**config.mk**
```make
export PLATFORM = ihp-sg13g2
export DESIGN_NAME = uart_tx_fifo
export DESIGN_NICKNAME = d
export VERILOG_FILES = /design/src/rtl/uart_tx_fifo.sv
export SDC_FILE = /design/constraint.sdc
export NUM_CORES = 1
export LEC_CHECK = 0
export BUFFER_PORTS_ARGS = -buffer_cell sg13g2_buf_2
export CELL_PAD_IN_SITES_DETAIL_PLACEMENT = 1
export CELL_PAD_IN_SITES_GLOBAL_PLACEMENT = 1
export CORE_UTILIZATION = 45
export CTS_BUF_LIST = sg13g2_buf_2
export CTS_CLUSTER_DIAMETER = 100
export DETAILED_ROUTE_END_ITERATION = 7
export GPL_TIMING_DRIVEN = 1
export PLACE_DENSITY = 0.8
export SLEW_MARGIN = 20
export SYNTH_ARGS = -nofsm -noshare
export SYNTH_HDL_FRONTEND = slang
export SYNTH_SLANG_ARGS = --single-unit
```
**constraint.sdc**
```tcl
create_clock -name clk -period 1.58 [get_ports clk]
set_clock_uncertainty 0.15 [all_clocks]
set_input_delay 0.237 -clock clk [delete_from_list [all_inputs] [get_ports clk]]
set_output_delay 0.237 -clock clk [all_outputs]
set_load 0.005 [all_outputs]
```
**src/rtl/uart_tx_fifo.sv**
```systemverilog
// Byte FIFO that paces writes into a busy-less UART transmitter.
// Define UART_TX_FIFO_OVF_EN to build the sticky overflow flag.
module uart_tx_fifo #(
  parameter int DEPTH           = 16,
  parameter int CHAR_GAP_CYCLES = 4800
) (
  input  logic                     clk,
  input  logic                     rst_n,
  input  logic                     wr_en,
  input  logic [7:0]               wr_data,
  output logic                     full,
  output logic                     empty,
  output logic [$clog2(DEPTH):0]   level,
  output logic                     idle,
  output logic                     uart_we,
  output logic [7:0]               uart_data,
  output logic                     ovf,
  input  logic                     ovf_clr
);

  localparam int AW = $clog2(DEPTH);
  localparam int LW = AW + 1;
  localparam int GW = $clog2(CHAR_GAP_CYCLES) + 1;

  typedef enum logic {
    IDLE,
    GAP
  } state_t;

  state_t        state;
  state_t        state_nx;
  logic [AW-1:0] wr_ptr;
  logic [AW-1:0] rd_ptr;
  logic [LW-1:0] cnt;
  logic [GW-1:0] gap;
  logic [GW-1:0] gap_nx;
  logic [7:0]    mem [DEPTH];
  logic          we_nx;
  logic [7:0]    data_nx;
  logic          pop;
  logic          push;

  assign full  = (cnt == LW'(DEPTH));
  assign empty = (cnt == '0);
  assign level = cnt;
  assign idle  = empty & (state == IDLE) & ~uart_we;
  // a pop frees a slot in the same cycle, so a full FIFO still takes it
  assign push  = wr_en & (~full | pop);

  always_comb begin
    state_nx = state;
    gap_nx   = gap;
    we_nx    = 1'b0;
    data_nx  = uart_data;
    pop      = 1'b0;
    unique case (state)
      IDLE: begin
        if (!empty) begin
          we_nx    = 1'b1;
          data_nx  = mem[rd_ptr];
          pop      = 1'b1;
          gap_nx   = GW'(CHAR_GAP_CYCLES - 1);
          state_nx = GAP;
        end
      end
      GAP: begin
        if (gap == '0) state_nx = IDLE;
        else gap_nx = gap - GW'(1);
      end
    endcase
  end

  always_ff @(posedge clk or negedge rst_n) begin
    if (!rst_n) begin
      state     <= IDLE;
      gap       <= '0;
      uart_we   <= 1'b0;
      uart_data <= 8'h00;
      wr_ptr    <= '0;
      rd_ptr    <= '0;
      cnt       <= '0;
    end else begin
      state     <= state_nx;
      gap       <= gap_nx;
      uart_we   <= we_nx;
      uart_data <= data_nx;
      if (push) wr_ptr <= wr_ptr + AW'(1);
      if (pop) rd_ptr <= rd_ptr + AW'(1);
      cnt <= cnt + LW'(push) - LW'(pop);
    end
  end

  always_ff @(posedge clk) begin
    if (push) mem[wr_ptr] <= wr_data;
  end

`ifdef UART_TX_FIFO_OVF_EN
  logic ovf_q;

  always_ff @(posedge clk or negedge rst_n) begin
    if (!rst_n) ovf_q <= 1'b0;
    else if (wr_en & full & ~pop) ovf_q <= 1'b1;
    else if (ovf_clr) ovf_q <= 1'b0;
  end

  assign ovf = ovf_q;
`else
  logic unused_ovf_clr;

  assign unused_ovf_clr = ovf_clr;
  assign ovf = 1'b0;
`endif

endmodule
```
==> results of run 1 <==
-- metrics by stage --
step                      worst slack [ps]  util [%]  hold slack, ps  TNS, ps
after floorplan                        175         -            98.4        0
after global placement                8.52      50.5             107        0
after detailed placement             -28.5      50.5             130     -115
after CTS                            -92.3      53.1             150     -188
after global routing                  -156      53.6             154     -523
final                                -29.8      53.6             143    -50.8
-- logic make-up (layout without fill, tap and decap cells) --
family,Yosys count,count (layout)
AO/OA/AOI/OAI,31,31
buffers and inverters,73,200
AND/OR/NAND/NOR,99,99
flip-flops,165,165
XOR/XNOR,13,13
multiplexers,175,175
other,2,129
-- worst min-delay path, cell delays in order (launching register included) --
cell and delay (ps):
dfrbpq_1 200, nand2_1 30, a21oi_1 30
-- registers in the layout, summed over array words and instances, names as in the netlist --
| register | flops |
|---|---|
| mem | 128 |
| rd_ptr | 4 |
| uart_we | 1 |
| level | 5 |
| uart_data | 8 |
| wr_ptr | 4 |
| state | 1 |
| gap | 14 |
-- where the power goes --
part / switching [µW] / internal, µW
clock: 988 / 622
sequential: 732 / 8100
combinational: 1150 / 1840
-- what timing repair did --
action,in CTS,in global routing
endpoints found under the hold margin,65,0
resized for setup,15,26
hold buffers,10,0
pin swaps,1,3
setup buffers,9,7
endpoints found under the setup margin,9,110
-- worst min-delay path by stage --
stage,startpoint,end,slack (ps),cells past startpoint
after detailed placement,gap[13]$_DFFE_PN0P_,gap[13]$_DFFE_PN0P_,130,2
after global placement,gap[13]$_DFFE_PN0P_,gap[13]$_DFFE_PN0P_,110,2
after global routing,wr_data[1],mem[5][1]$_DFFE_PP_,150,3
final,gap[13]$_DFFE_PN0P_,gap[13]$_DFFE_PN0P_,140,2
after CTS,gap[13]$_DFFE_PN0P_,gap[13]$_DFFE_PN0P_,150,2
after floorplan,gap[13]$_DFFE_PN0P_,gap[13]$_DFFE_PN0P_,100,2
-- layout make-up --
cell class                      instances  share of cell area [%]
Clock buffer                           49                    2.70
Sequential cell                       165                    49.2
Timing Repair Buffer                  133                    8.77
Clock inverter                          5                   0.165
Inverter                               13                   0.496
Multi-Input combinational cell        318                    33.0
Tie cell                              129                    5.69
-- metal layers --
layer	wire [µm]	share of wire (%)	GRT usage, %	up-vias
Metal5	0	0	0	-
Metal4	552	2.1	0.374	0
Metal3	10900	41	11.9	71
Metal2	15100	57	21.0	2360
Metal1	-	-	-	2554
-- cells in the final DEF (no fill, tap or decap), types with 4 or more instances in the layout --
master	instances
dfrbpq_1	164
mux2_1	136
tiehi	128
buf_2	90
buf_1	59
mux4_1	39
nand2_1	18
nand3_1	17
inv_1	16
o21ai_1	16
buf_8	16
xnor2_1	12
dlygate4sd3_1	10
nor2_1	9
nor3_1	8
a22oi_1	7
nand2b_1	7
buf_4	7
nor2_2	6
and2_1	4
nand2_2	4
a21oi_1	4
nand3b_1	4
==> impl_metrics.yaml, run 1 <==
setup_path:
  cp_top_family: "buffers and inverters"
  cp_max_fo: 4
  cp.arrival_ps: 1220
  crit_chain: "nor4_2 > buf_2 > nand2b_2 > buf_8 > nor3_2 > buf_2"
  path_class: "flip-flop to output port"
  reg2reg_to: "mem[4][3]$_DFFE_PP_"
  start_kind: "flip-flop"
  path_buf_inv: 3
  cp-endpoint: "idle"
  regToRegStartpoint: "level[0]$_DFF_PN0_"
  worstSetupStartpoint: "level[0]$_DFF_PN0_"
  crit_slowest_cell: "dfrbpq_2"
  critPathRequiredTime_ps: 1190
  reg2reg_depth: 8
  rrSetupSlack_ps: 60
  end_kind: "output port"
  cp.depth: 6
  critPathMaxStageDelay_ps: 200
  path_common_cell: "buf_2"
yosys:
  yosys_warnings: 1
  ys.flop_type: "dfrbpq_1"
  synthCells: 558
  syn_avg_cell_area_um2: 25.3
  synthMuxAreaShare_pct: 28.0
  synth.most_common_cell: "dfrbpq_1"
  synthTopCellsByCount: "dfrbpq_1 (165), mux2_1 (136), mux4_1 (39), buf_1 (32), nand2_1 (22)"
  synth-compound-area-share_pct: 2.17
  synth_xor_area_share_pct: 1.34
  synth_seq_cells: 165
  synth_area_leader_cell: "dfrbpq_1"
  synth_simple_gate_area_share_pct: 6.46
  synth_seq_area_share_pct: 57.2
  ys_types: 34
  synth_area_um2: 14100
  synth_comb_area_leader: "multiplexers"
  ys_top_cells_by_area: "dfrbpq_1 (57%), mux2_1 (17%), mux4_1 (11%)"
  yosysTopAreaCellShare_pct: 57.2
sta:
  period_share_pct: 102
  drv_slew: 0
  max_clock_freq_ghz: 0.621
  hold_viol_final: 0
  setup_viol: 2
  worstMarginPinSlew_ps: 352
  drv_fanout: 1
  post-route-min-period_ps: 1610
  relSlewSlack_pct: 86.0
  worst_slack_ps: -29.8
  rsz0062_at_grt: "true"
final_layout:
  multi_input_area_um2: 5430
  stdcell_area_um2: 16400
  area_growth_pct: 16.5
  num_antenna_cells: 0
  layout.cells.non_filler: 812
  layout-drive-gt1-share_pct: 16.6
  nFillCells: 1842
  nets: 821
  seq_area_um2: 8080
placement:
  placed_area_um2: 15500
  dpl.hpwl_um: 19400
  port_buffers: 27
  placedCellCount: 735
  routabilityCongestion: 0.454
detailed_routing:
  num_vias: 4985
  drcViolationCount: 0
  drtIter0Drc: 248
  wl_per_cell_um: 32.7
  antenna_left: 0
  wirelength_um: 26500
  firstDrtPassIters: 4
  via_per_inst: 6.14
global_route:
  grt-ovfl-total: 0
  track_usage_pct: 8.07
  grt_pass1_vias: 5516
  antenna_found_initial: 0
  grt_max_degree: 17
  grt_pass1_wl_um: 41000
job:
  maxCapViolations: 0
die:
  n_tap_cell: 0
  ios: 30
  rows: 46
  fp.dieH_um: 212
  dieArea_um2: 45000
  coreArea_um2: 30700
  start_util_pct: 46.0
  die_w_um: 212
cts:
  clockBufferDepth: 3
  clkLatencyLatePin_ps: 460
  cts.sinks: 165
  clkTransAtPathRegs_ps: 70
  cts_tree: "built"
  numCtsBuffers: 49
  cts_max_level: 5
  root_buffer: "buf_2"
power:
  p_leak_uw: 0.920
  powerDensity_nw_per_um2: 817
  fin_total_pwr_uw: 13400
  ir_drop_mv: 6.47
status:
  failed_checks: "fanout limit, setup timing"
  run_status: "finished, violations left"
hold_path:
  hold_path.class: "flip-flop to flip-flop"
No activity file was read; power rests on OpenSTA's default activity.
==> inputs of run 2 (changes only) <==
--- a/config.mk
+++ b/config.mk
@@ -8,12 +8,13 @@
 export BUFFER_PORTS_ARGS = -buffer_cell sg13g2_buf_2
 export CELL_PAD_IN_SITES_DETAIL_PLACEMENT = 1
 export CELL_PAD_IN_SITES_GLOBAL_PLACEMENT = 1
-export CORE_UTILIZATION = 45
+export CORE_UTILIZATION = 50
 export CTS_BUF_LIST = sg13g2_buf_2
 export CTS_CLUSTER_DIAMETER = 100
+export CTS_CLUSTER_SIZE = 6
 export DETAILED_ROUTE_END_ITERATION = 7
 export GPL_TIMING_DRIVEN = 1
-export PLACE_DENSITY = 0.8
+export PLACE_DENSITY = 0.87
 export SLEW_MARGIN = 20
 export SYNTH_ARGS = -nofsm -noshare
 export SYNTH_HDL_FRONTEND = slang
==> run 2 against run 1 <==
- the flow still finishes with violations (fanout limit, setup timing)
- count of clock-buffer cells in the layout unchanged
- via count rose by 3.8%
- worst setup slack worse by 30 ps
- maximum frequency fell by 1.8%
- cell area is 0.68% lower
- largest cell class unchanged
- clock power barely moved
- register-to-register slack barely moved
- critical endpoint is now full
==> impl_metrics.yaml, run 2 (synthesized netlist as in run 1, its figures left out) <==
status:
  run_status: "finished, violations left"
  failed_checks: "fanout limit, setup timing"
placement:
  dpl.hpwl_um: 18800
  routabilityCongestion: 0.469
  port_buffers: 27
  placed_area_um2: 15400
final_layout:
  layout_common_cells: "dfrbpq_1 (163), mux2_1 (136), tiehi (128)"
  num_antenna_cells: 0
  stdcell_area_um2: 16300
  area_growth_pct: 15.7
  layout_commonest_cell: "dfrbpq_1"
  nets: 818
  nFillCells: 1631
  largest_registers: "mem: 128 flops, gap: 14 flops, uart_data: 8 flops"
  top_register: "mem"
  largest_reg_flops: 128
  layout-drive-gt1-share_pct: 15.5
global_route:
  metal2_usage_pct: 24.6
  grt-ovfl-total: 0
  track_usage_pct: 9.00
  grt_pass1_wl_um: 41800
  grt_max_degree: 17
  antenna_found_initial: 0
  grt_pass1_vias: 5553
  use_metal4_pct: 0.173
  grtUsagemetal3_pct: 12.7
  grt_busiest_layer: "Metal2"
detailed_routing:
  via_per_inst: 6.40
  num_vias: 5175
  firstDrtPassIters: 4
  wirelength_um: 27600
  drtIter0Drc: 316
  antenna_left: 0
  drcViolationCount: 0
  wl_per_cell_um: 34.1
die:
  die_w_um: 203
  start_util_pct: 50.7
  n_tap_cell: 0
  dieArea_um2: 41200
  fp.dieH_um: 203
  ios: 30
  coreArea_um2: 27900
  rows: 44
cts:
  cts.sinks: 165
  clkTransAtPathRegs_ps: 70
  cts_max_level: 5
  clockBufferDepth: 3
  root_buffer: "buf_2"
  numCtsBuffers: 49
  cts_tree: "built"
  clkLatencyLatePin_ps: 460
sta:
  tns_ps: -165
  rsz0062_at_grt: "true"
  setup_viol: 3
  worst_slack_ps: -59.6
  period_share_pct: 104
  drv_slew: 0
  drv_fanout: 1
  worstMarginPinSlew_ps: 347
  post-route-min-period_ps: 1640
  relSlewSlack_pct: 86.1
  max_clock_freq_ghz: 0.610
  hold_viol_final: 0
hold_path:
  min_to: "gap[13]$_DFFE_PN0P_"
  hp-start: "gap[13]$_DFFE_PN0P_"
  hold_path.class: "flip-flop to flip-flop"
  min_path_cells: 2
setup_path:
  cp_max_fo: 3
  regToRegStartpoint: "level[4]$_DFF_PN0_"
  rrSetupSlack_ps: 50
  path_class: "flip-flop to output port"
  end_kind: "output port"
  start_kind: "flip-flop"
  critPathRequiredTime_ps: 1190
  cp.arrival_ps: 1250
  reg2reg_to: "rd_ptr[3]$_DFFE_PN0P_"
  reg2reg_depth: 10
power:
  powerDensity_nw_per_um2: 824
  p_leak_uw: 0.740
  ir_drop_mv: 6.51
job:
  maxCapViolations: 0
## run 2: cell types whose count changed in the layout (fill, tap and decap cells not counted), moves of 2 or more
cell | before | now
nor2_2 | 6 | 2
nor2_1 | 9 | 13
nand2_1 | 18 | 21
buf_1 | 59 | 57
buf_4 | 7 | 14
nand2_2 | 4 | 1
buf_8 | 16 | 9
## run 2: worst max-delay path by stage
stage | from | end | slack, ps | depth (start not counted)
3_5_place_dp | level[2]$_DFF_PN0_ | mem[15][3]$_DFFE_PP_ | 50 | 6
5_1_grt | level[2]$_DFF_PN0_ | full | -200 | 6
2_1_floorplan | rd_ptr[2]$_DFFE_PN0P_ | uart_data[2]$_DFFE_PN0P_ | 170 | 5
4_1_cts | level[1]$_DFF_PN0_ | idle | -80 | 6
6_report | level[2]$_DFF_PN0_ | full | -60 | 6
3_3_place_gp | level[3]$_DFF_PN0_ | mem[15][3]$_DFFE_PP_ | 120 | 6
## run 2: area by class of cell
class / count / area [µm²] / area share (%)
timing repair buffer: 130 / 1360 / 8.30
clock inverter: 5 / 27.2 / 0.167
inverter: 13 / 88.9 / 0.544
clock buffer: 49 / 445 / 2.72
multi-input combinational: 318 / 5400 / 33.0
tie: 129 / 936 / 5.73
sequential: 165 / 8090 / 49.5
## run 2: timing repair
| action | in CTS | in global routing |
|---|---|---|
| setup buffers | 6 | 11 |
| hold buffers | 10 | 0 |
| hold endpoints to repair | 56 | 0 |
| setup endpoints to repair | 3 | 70 |
| pin swaps | 1 | 3 |
| resized for setup | 11 | 18 |
## run 2: per-layer routing
| layer | vias up | routed length, µm |
|---|---|---|
| Metal1 | 2536 | - |
| Metal2 | 2492 | 15400 |
| Metal3 | 145 | 10900 |
| Metal4 | 2 | 1200 |
| Metal5 | - | 17 |
## run 2: power by group
group          internal, µW  switching, µW
combinational          1840           1130
clock                   622            994
sequential             8110            769
total                 10600           2900
## run 2: critical path: stages (launching register included)
cell      delay [ps]
dfrbpq_2         200
nor4_2           150
buf_2            130
buf_1            100
buf_8             80
and2_1            80
buf_2             70
## run 2: stage by stage
stage / worst slack (ps) / hold WS (ps) / power (µW) / cells / util [%]
after floorplan: 175 / 98.4 / 10900 / 685 / -
after global placement: 125 / 108 / 11500 / 728 / 55.3
after detailed placement: 53.5 / 115 / 11700 / 728 / 55.3
after CTS: -82.5 / 133 / 13400 / 798 / 58.0
after global routing: -200 / 153 / 14000 / 809 / 58.6
final: -59.6 / 133 / 13500 / 809 / 58.6
==> inputs of run 3 (changes only) <==
--- a/config.mk
+++ b/config.mk
@@ -8,13 +8,13 @@
 export BUFFER_PORTS_ARGS = -buffer_cell sg13g2_buf_2
 export CELL_PAD_IN_SITES_DETAIL_PLACEMENT = 1
 export CELL_PAD_IN_SITES_GLOBAL_PLACEMENT = 1
-export CORE_UTILIZATION = 50
+export CORE_UTILIZATION = 54
 export CTS_BUF_LIST = sg13g2_buf_2
 export CTS_CLUSTER_DIAMETER = 100
 export CTS_CLUSTER_SIZE = 6
 export DETAILED_ROUTE_END_ITERATION = 7
 export GPL_TIMING_DRIVEN = 1
-export PLACE_DENSITY = 0.87
+export PLACE_DENSITY = 0.93
 export SLEW_MARGIN = 20
 export SYNTH_ARGS = -nofsm -noshare
 export SYNTH_HDL_FRONTEND = slang
==> run 3 against run 2 <==
- the flow still finishes with violations (fanout limit, setup timing)
- cell area up 1.4%
- clock power up 2%
- worst setup slack worse by 80 ps
- count of clock-buffer cells in the layout unchanged
- sequential power up 0.6%
- first-iteration DRC count down 7.3%
- critical path type unchanged
- highest routed layer is now Metal4
==> impl_metrics.yaml, run 3 (synthesized netlist as in run 1, its figures left out) <==
status:
  run_status: "finished, violations left"
  failed_checks: "fanout limit, setup timing"
sta:
  period_share_pct: 109
  post-route-min-period_ps: 1720
  max_clock_freq_ghz: 0.582
  hold_viol_final: 0
  worstMarginPinSlew_ps: 353
  worst_slack_ps: -139
  drv_fanout: 1
  relSlewSlack_pct: 85.9
  whs_ps: 161
  setup_viol: 11
  rsz0062_at_grt: "true"
  drv_slew: 0
detailed_routing:
  firstDrtPassIters: 5
  antenna_left: 0
  wl_metal4_um: 1290
  drtIter0Drc: 293
  drcViolationCount: 0
  wl_metal2_um: 16800
  detailroute.wirelength.metal3_um: 11800
  via_per_inst: 6.58
  wirelength_um: 29900
  wl_per_cell_um: 36.7
  num_vias: 5355
  top_layer_used: "Metal4"
final_layout:
  largest_reg_flops: 128
  nFillCells: 1451
  layout_common_cells: "dfrbpq_1 (163), mux2_1 (136), tiehi (128)"
  top_register: "mem"
  area_growth_pct: 17.3
  layout-drive-gt1-share_pct: 16.0
  multi_input_area_um2: 5410
  num_antenna_cells: 0
  nets: 823
  seq_area_um2: 8090
  layout_commonest_cell: "dfrbpq_1"
  layout.cells.non_filler: 814
  largest_registers: "mem: 128 flops, gap: 14 flops, uart_data: 8 flops"
die:
  ios: 30
  n_tap_cell: 0
  rows: 42
  dieArea_um2: 38700
  fp.dieH_um: 197
  start_util_pct: 55.2
  coreArea_um2: 25600
  die_w_um: 197
power:
  powerDensity_nw_per_um2: 830
  ir_drop_mv: 11.0
  p_leak_uw: 0.587
cts:
  cts_max_level: 5
  clkTransAtPathRegs_ps: 70
  numCtsBuffers: 49
  cts_tree: "built"
  cts.sinks: 165
  clockBufferDepth: 3
  root_buffer: "buf_2"
  clkLatencyLatePin_ps: 460
job:
  maxCapViolations: 0
placement:
  placedCellCount: 723
  routabilityCongestion: 0.453
  dpl.hpwl_um: 18900
  port_buffers: 27
global_route:
  antenna_found_initial: 0
  grt-ovfl-total: 0
  grt_pass1_wl_um: 43400
  grt_max_degree: 17
  track_usage_pct: 10.1
  grt_pass1_vias: 5538
hold_path:
  hold_path.class: "flip-flop to flip-flop"
setup_path:
  critPathRequiredTime_ps: 1190
  path_class: "flip-flop to output port"
  cp.arrival_ps: 1330
  start_kind: "flip-flop"
  end_kind: "output port"
  cp_max_fo: 4
==> run 3: worst max-delay path, cell delays in order, from the launching register on <==
cell and delay (ps):
dfrbpq_2 210, nor4_2 190, buf_2 130, nand2b_1 90, buf_8 100, buf_4 80
inv_8 30, buf_8 60
==> run 3: stage by stage <==
step                TNS, ps  area (µm²)  util, %  setup slack, ps  total power [µW]
floorplan                 0       15000        -              175             10900
global placement       -482       15400     60.1            -38.6             11400
detailed placement    -1760       15400     60.1             -122             11700
CTS                    -311       16200     63.3             -112             13400
global route          -5690       16600     64.7             -275             14300
finish                 -534       16600     64.7             -139             13800
==> run 3: worst paths after layout <==
| kind | start | endpoint | slack [ps] | cells past startpoint |
|---|---|---|---|---|
| hold / removal | gap[13]$_DFFE_PN0P_ | gap[13]$_DFFE_PN0P_ | 160 | 2 |
| hold reg to reg | gap[13]$_DFFE_PN0P_ | gap[13]$_DFFE_PN0P_ | 160 | 2 |
| setup / recovery | level[1]$_DFF_PN0_ | empty | -140 | 7 |
| min in group asynchronous | rst_n | state$_DFF_PN0_ | 230 | 2 |
| setup reg to reg | level[1]$_DFF_PN0_ | mem[3][7]$_DFFE_PP_ | -40 | 8 |
| max in group asynchronous | rst_n | uart_data[1]$_DFFE_PN0P_ | 640 | 3 |
==> run 3: what timing repair did <==
action,CTS,global route
setup endpoints to repair,44,124
setup buffers,12,17
hold endpoints to repair,75,0
resized for setup,21,28
hold buffers,10,0
pin swaps,2,7
==> run 3: area by class of cell <==
type	instances	share of cell area, %
flip-flops and latches	165	48.8
multi-input cells	318	32.6
repair buffers	135	9.53
tie cells	129	5.65
clock buffers	49	2.68
inverters	13	0.537
clock inverters	5	0.164
==> run 3: power breakdown <==
part	internal, µW	switching (µW)
registers	8100	825
clock network	623	1040
logic	1930	1240
==> run 3: routing by layer <==
metal / vias to the layer above / GRT usage (%)
Metal5: - / 0
Metal4: 0 / 0.0229
Metal2: 2640 / 27.6
Metal1: 2552 / -
Metal3: 163 / 14.1
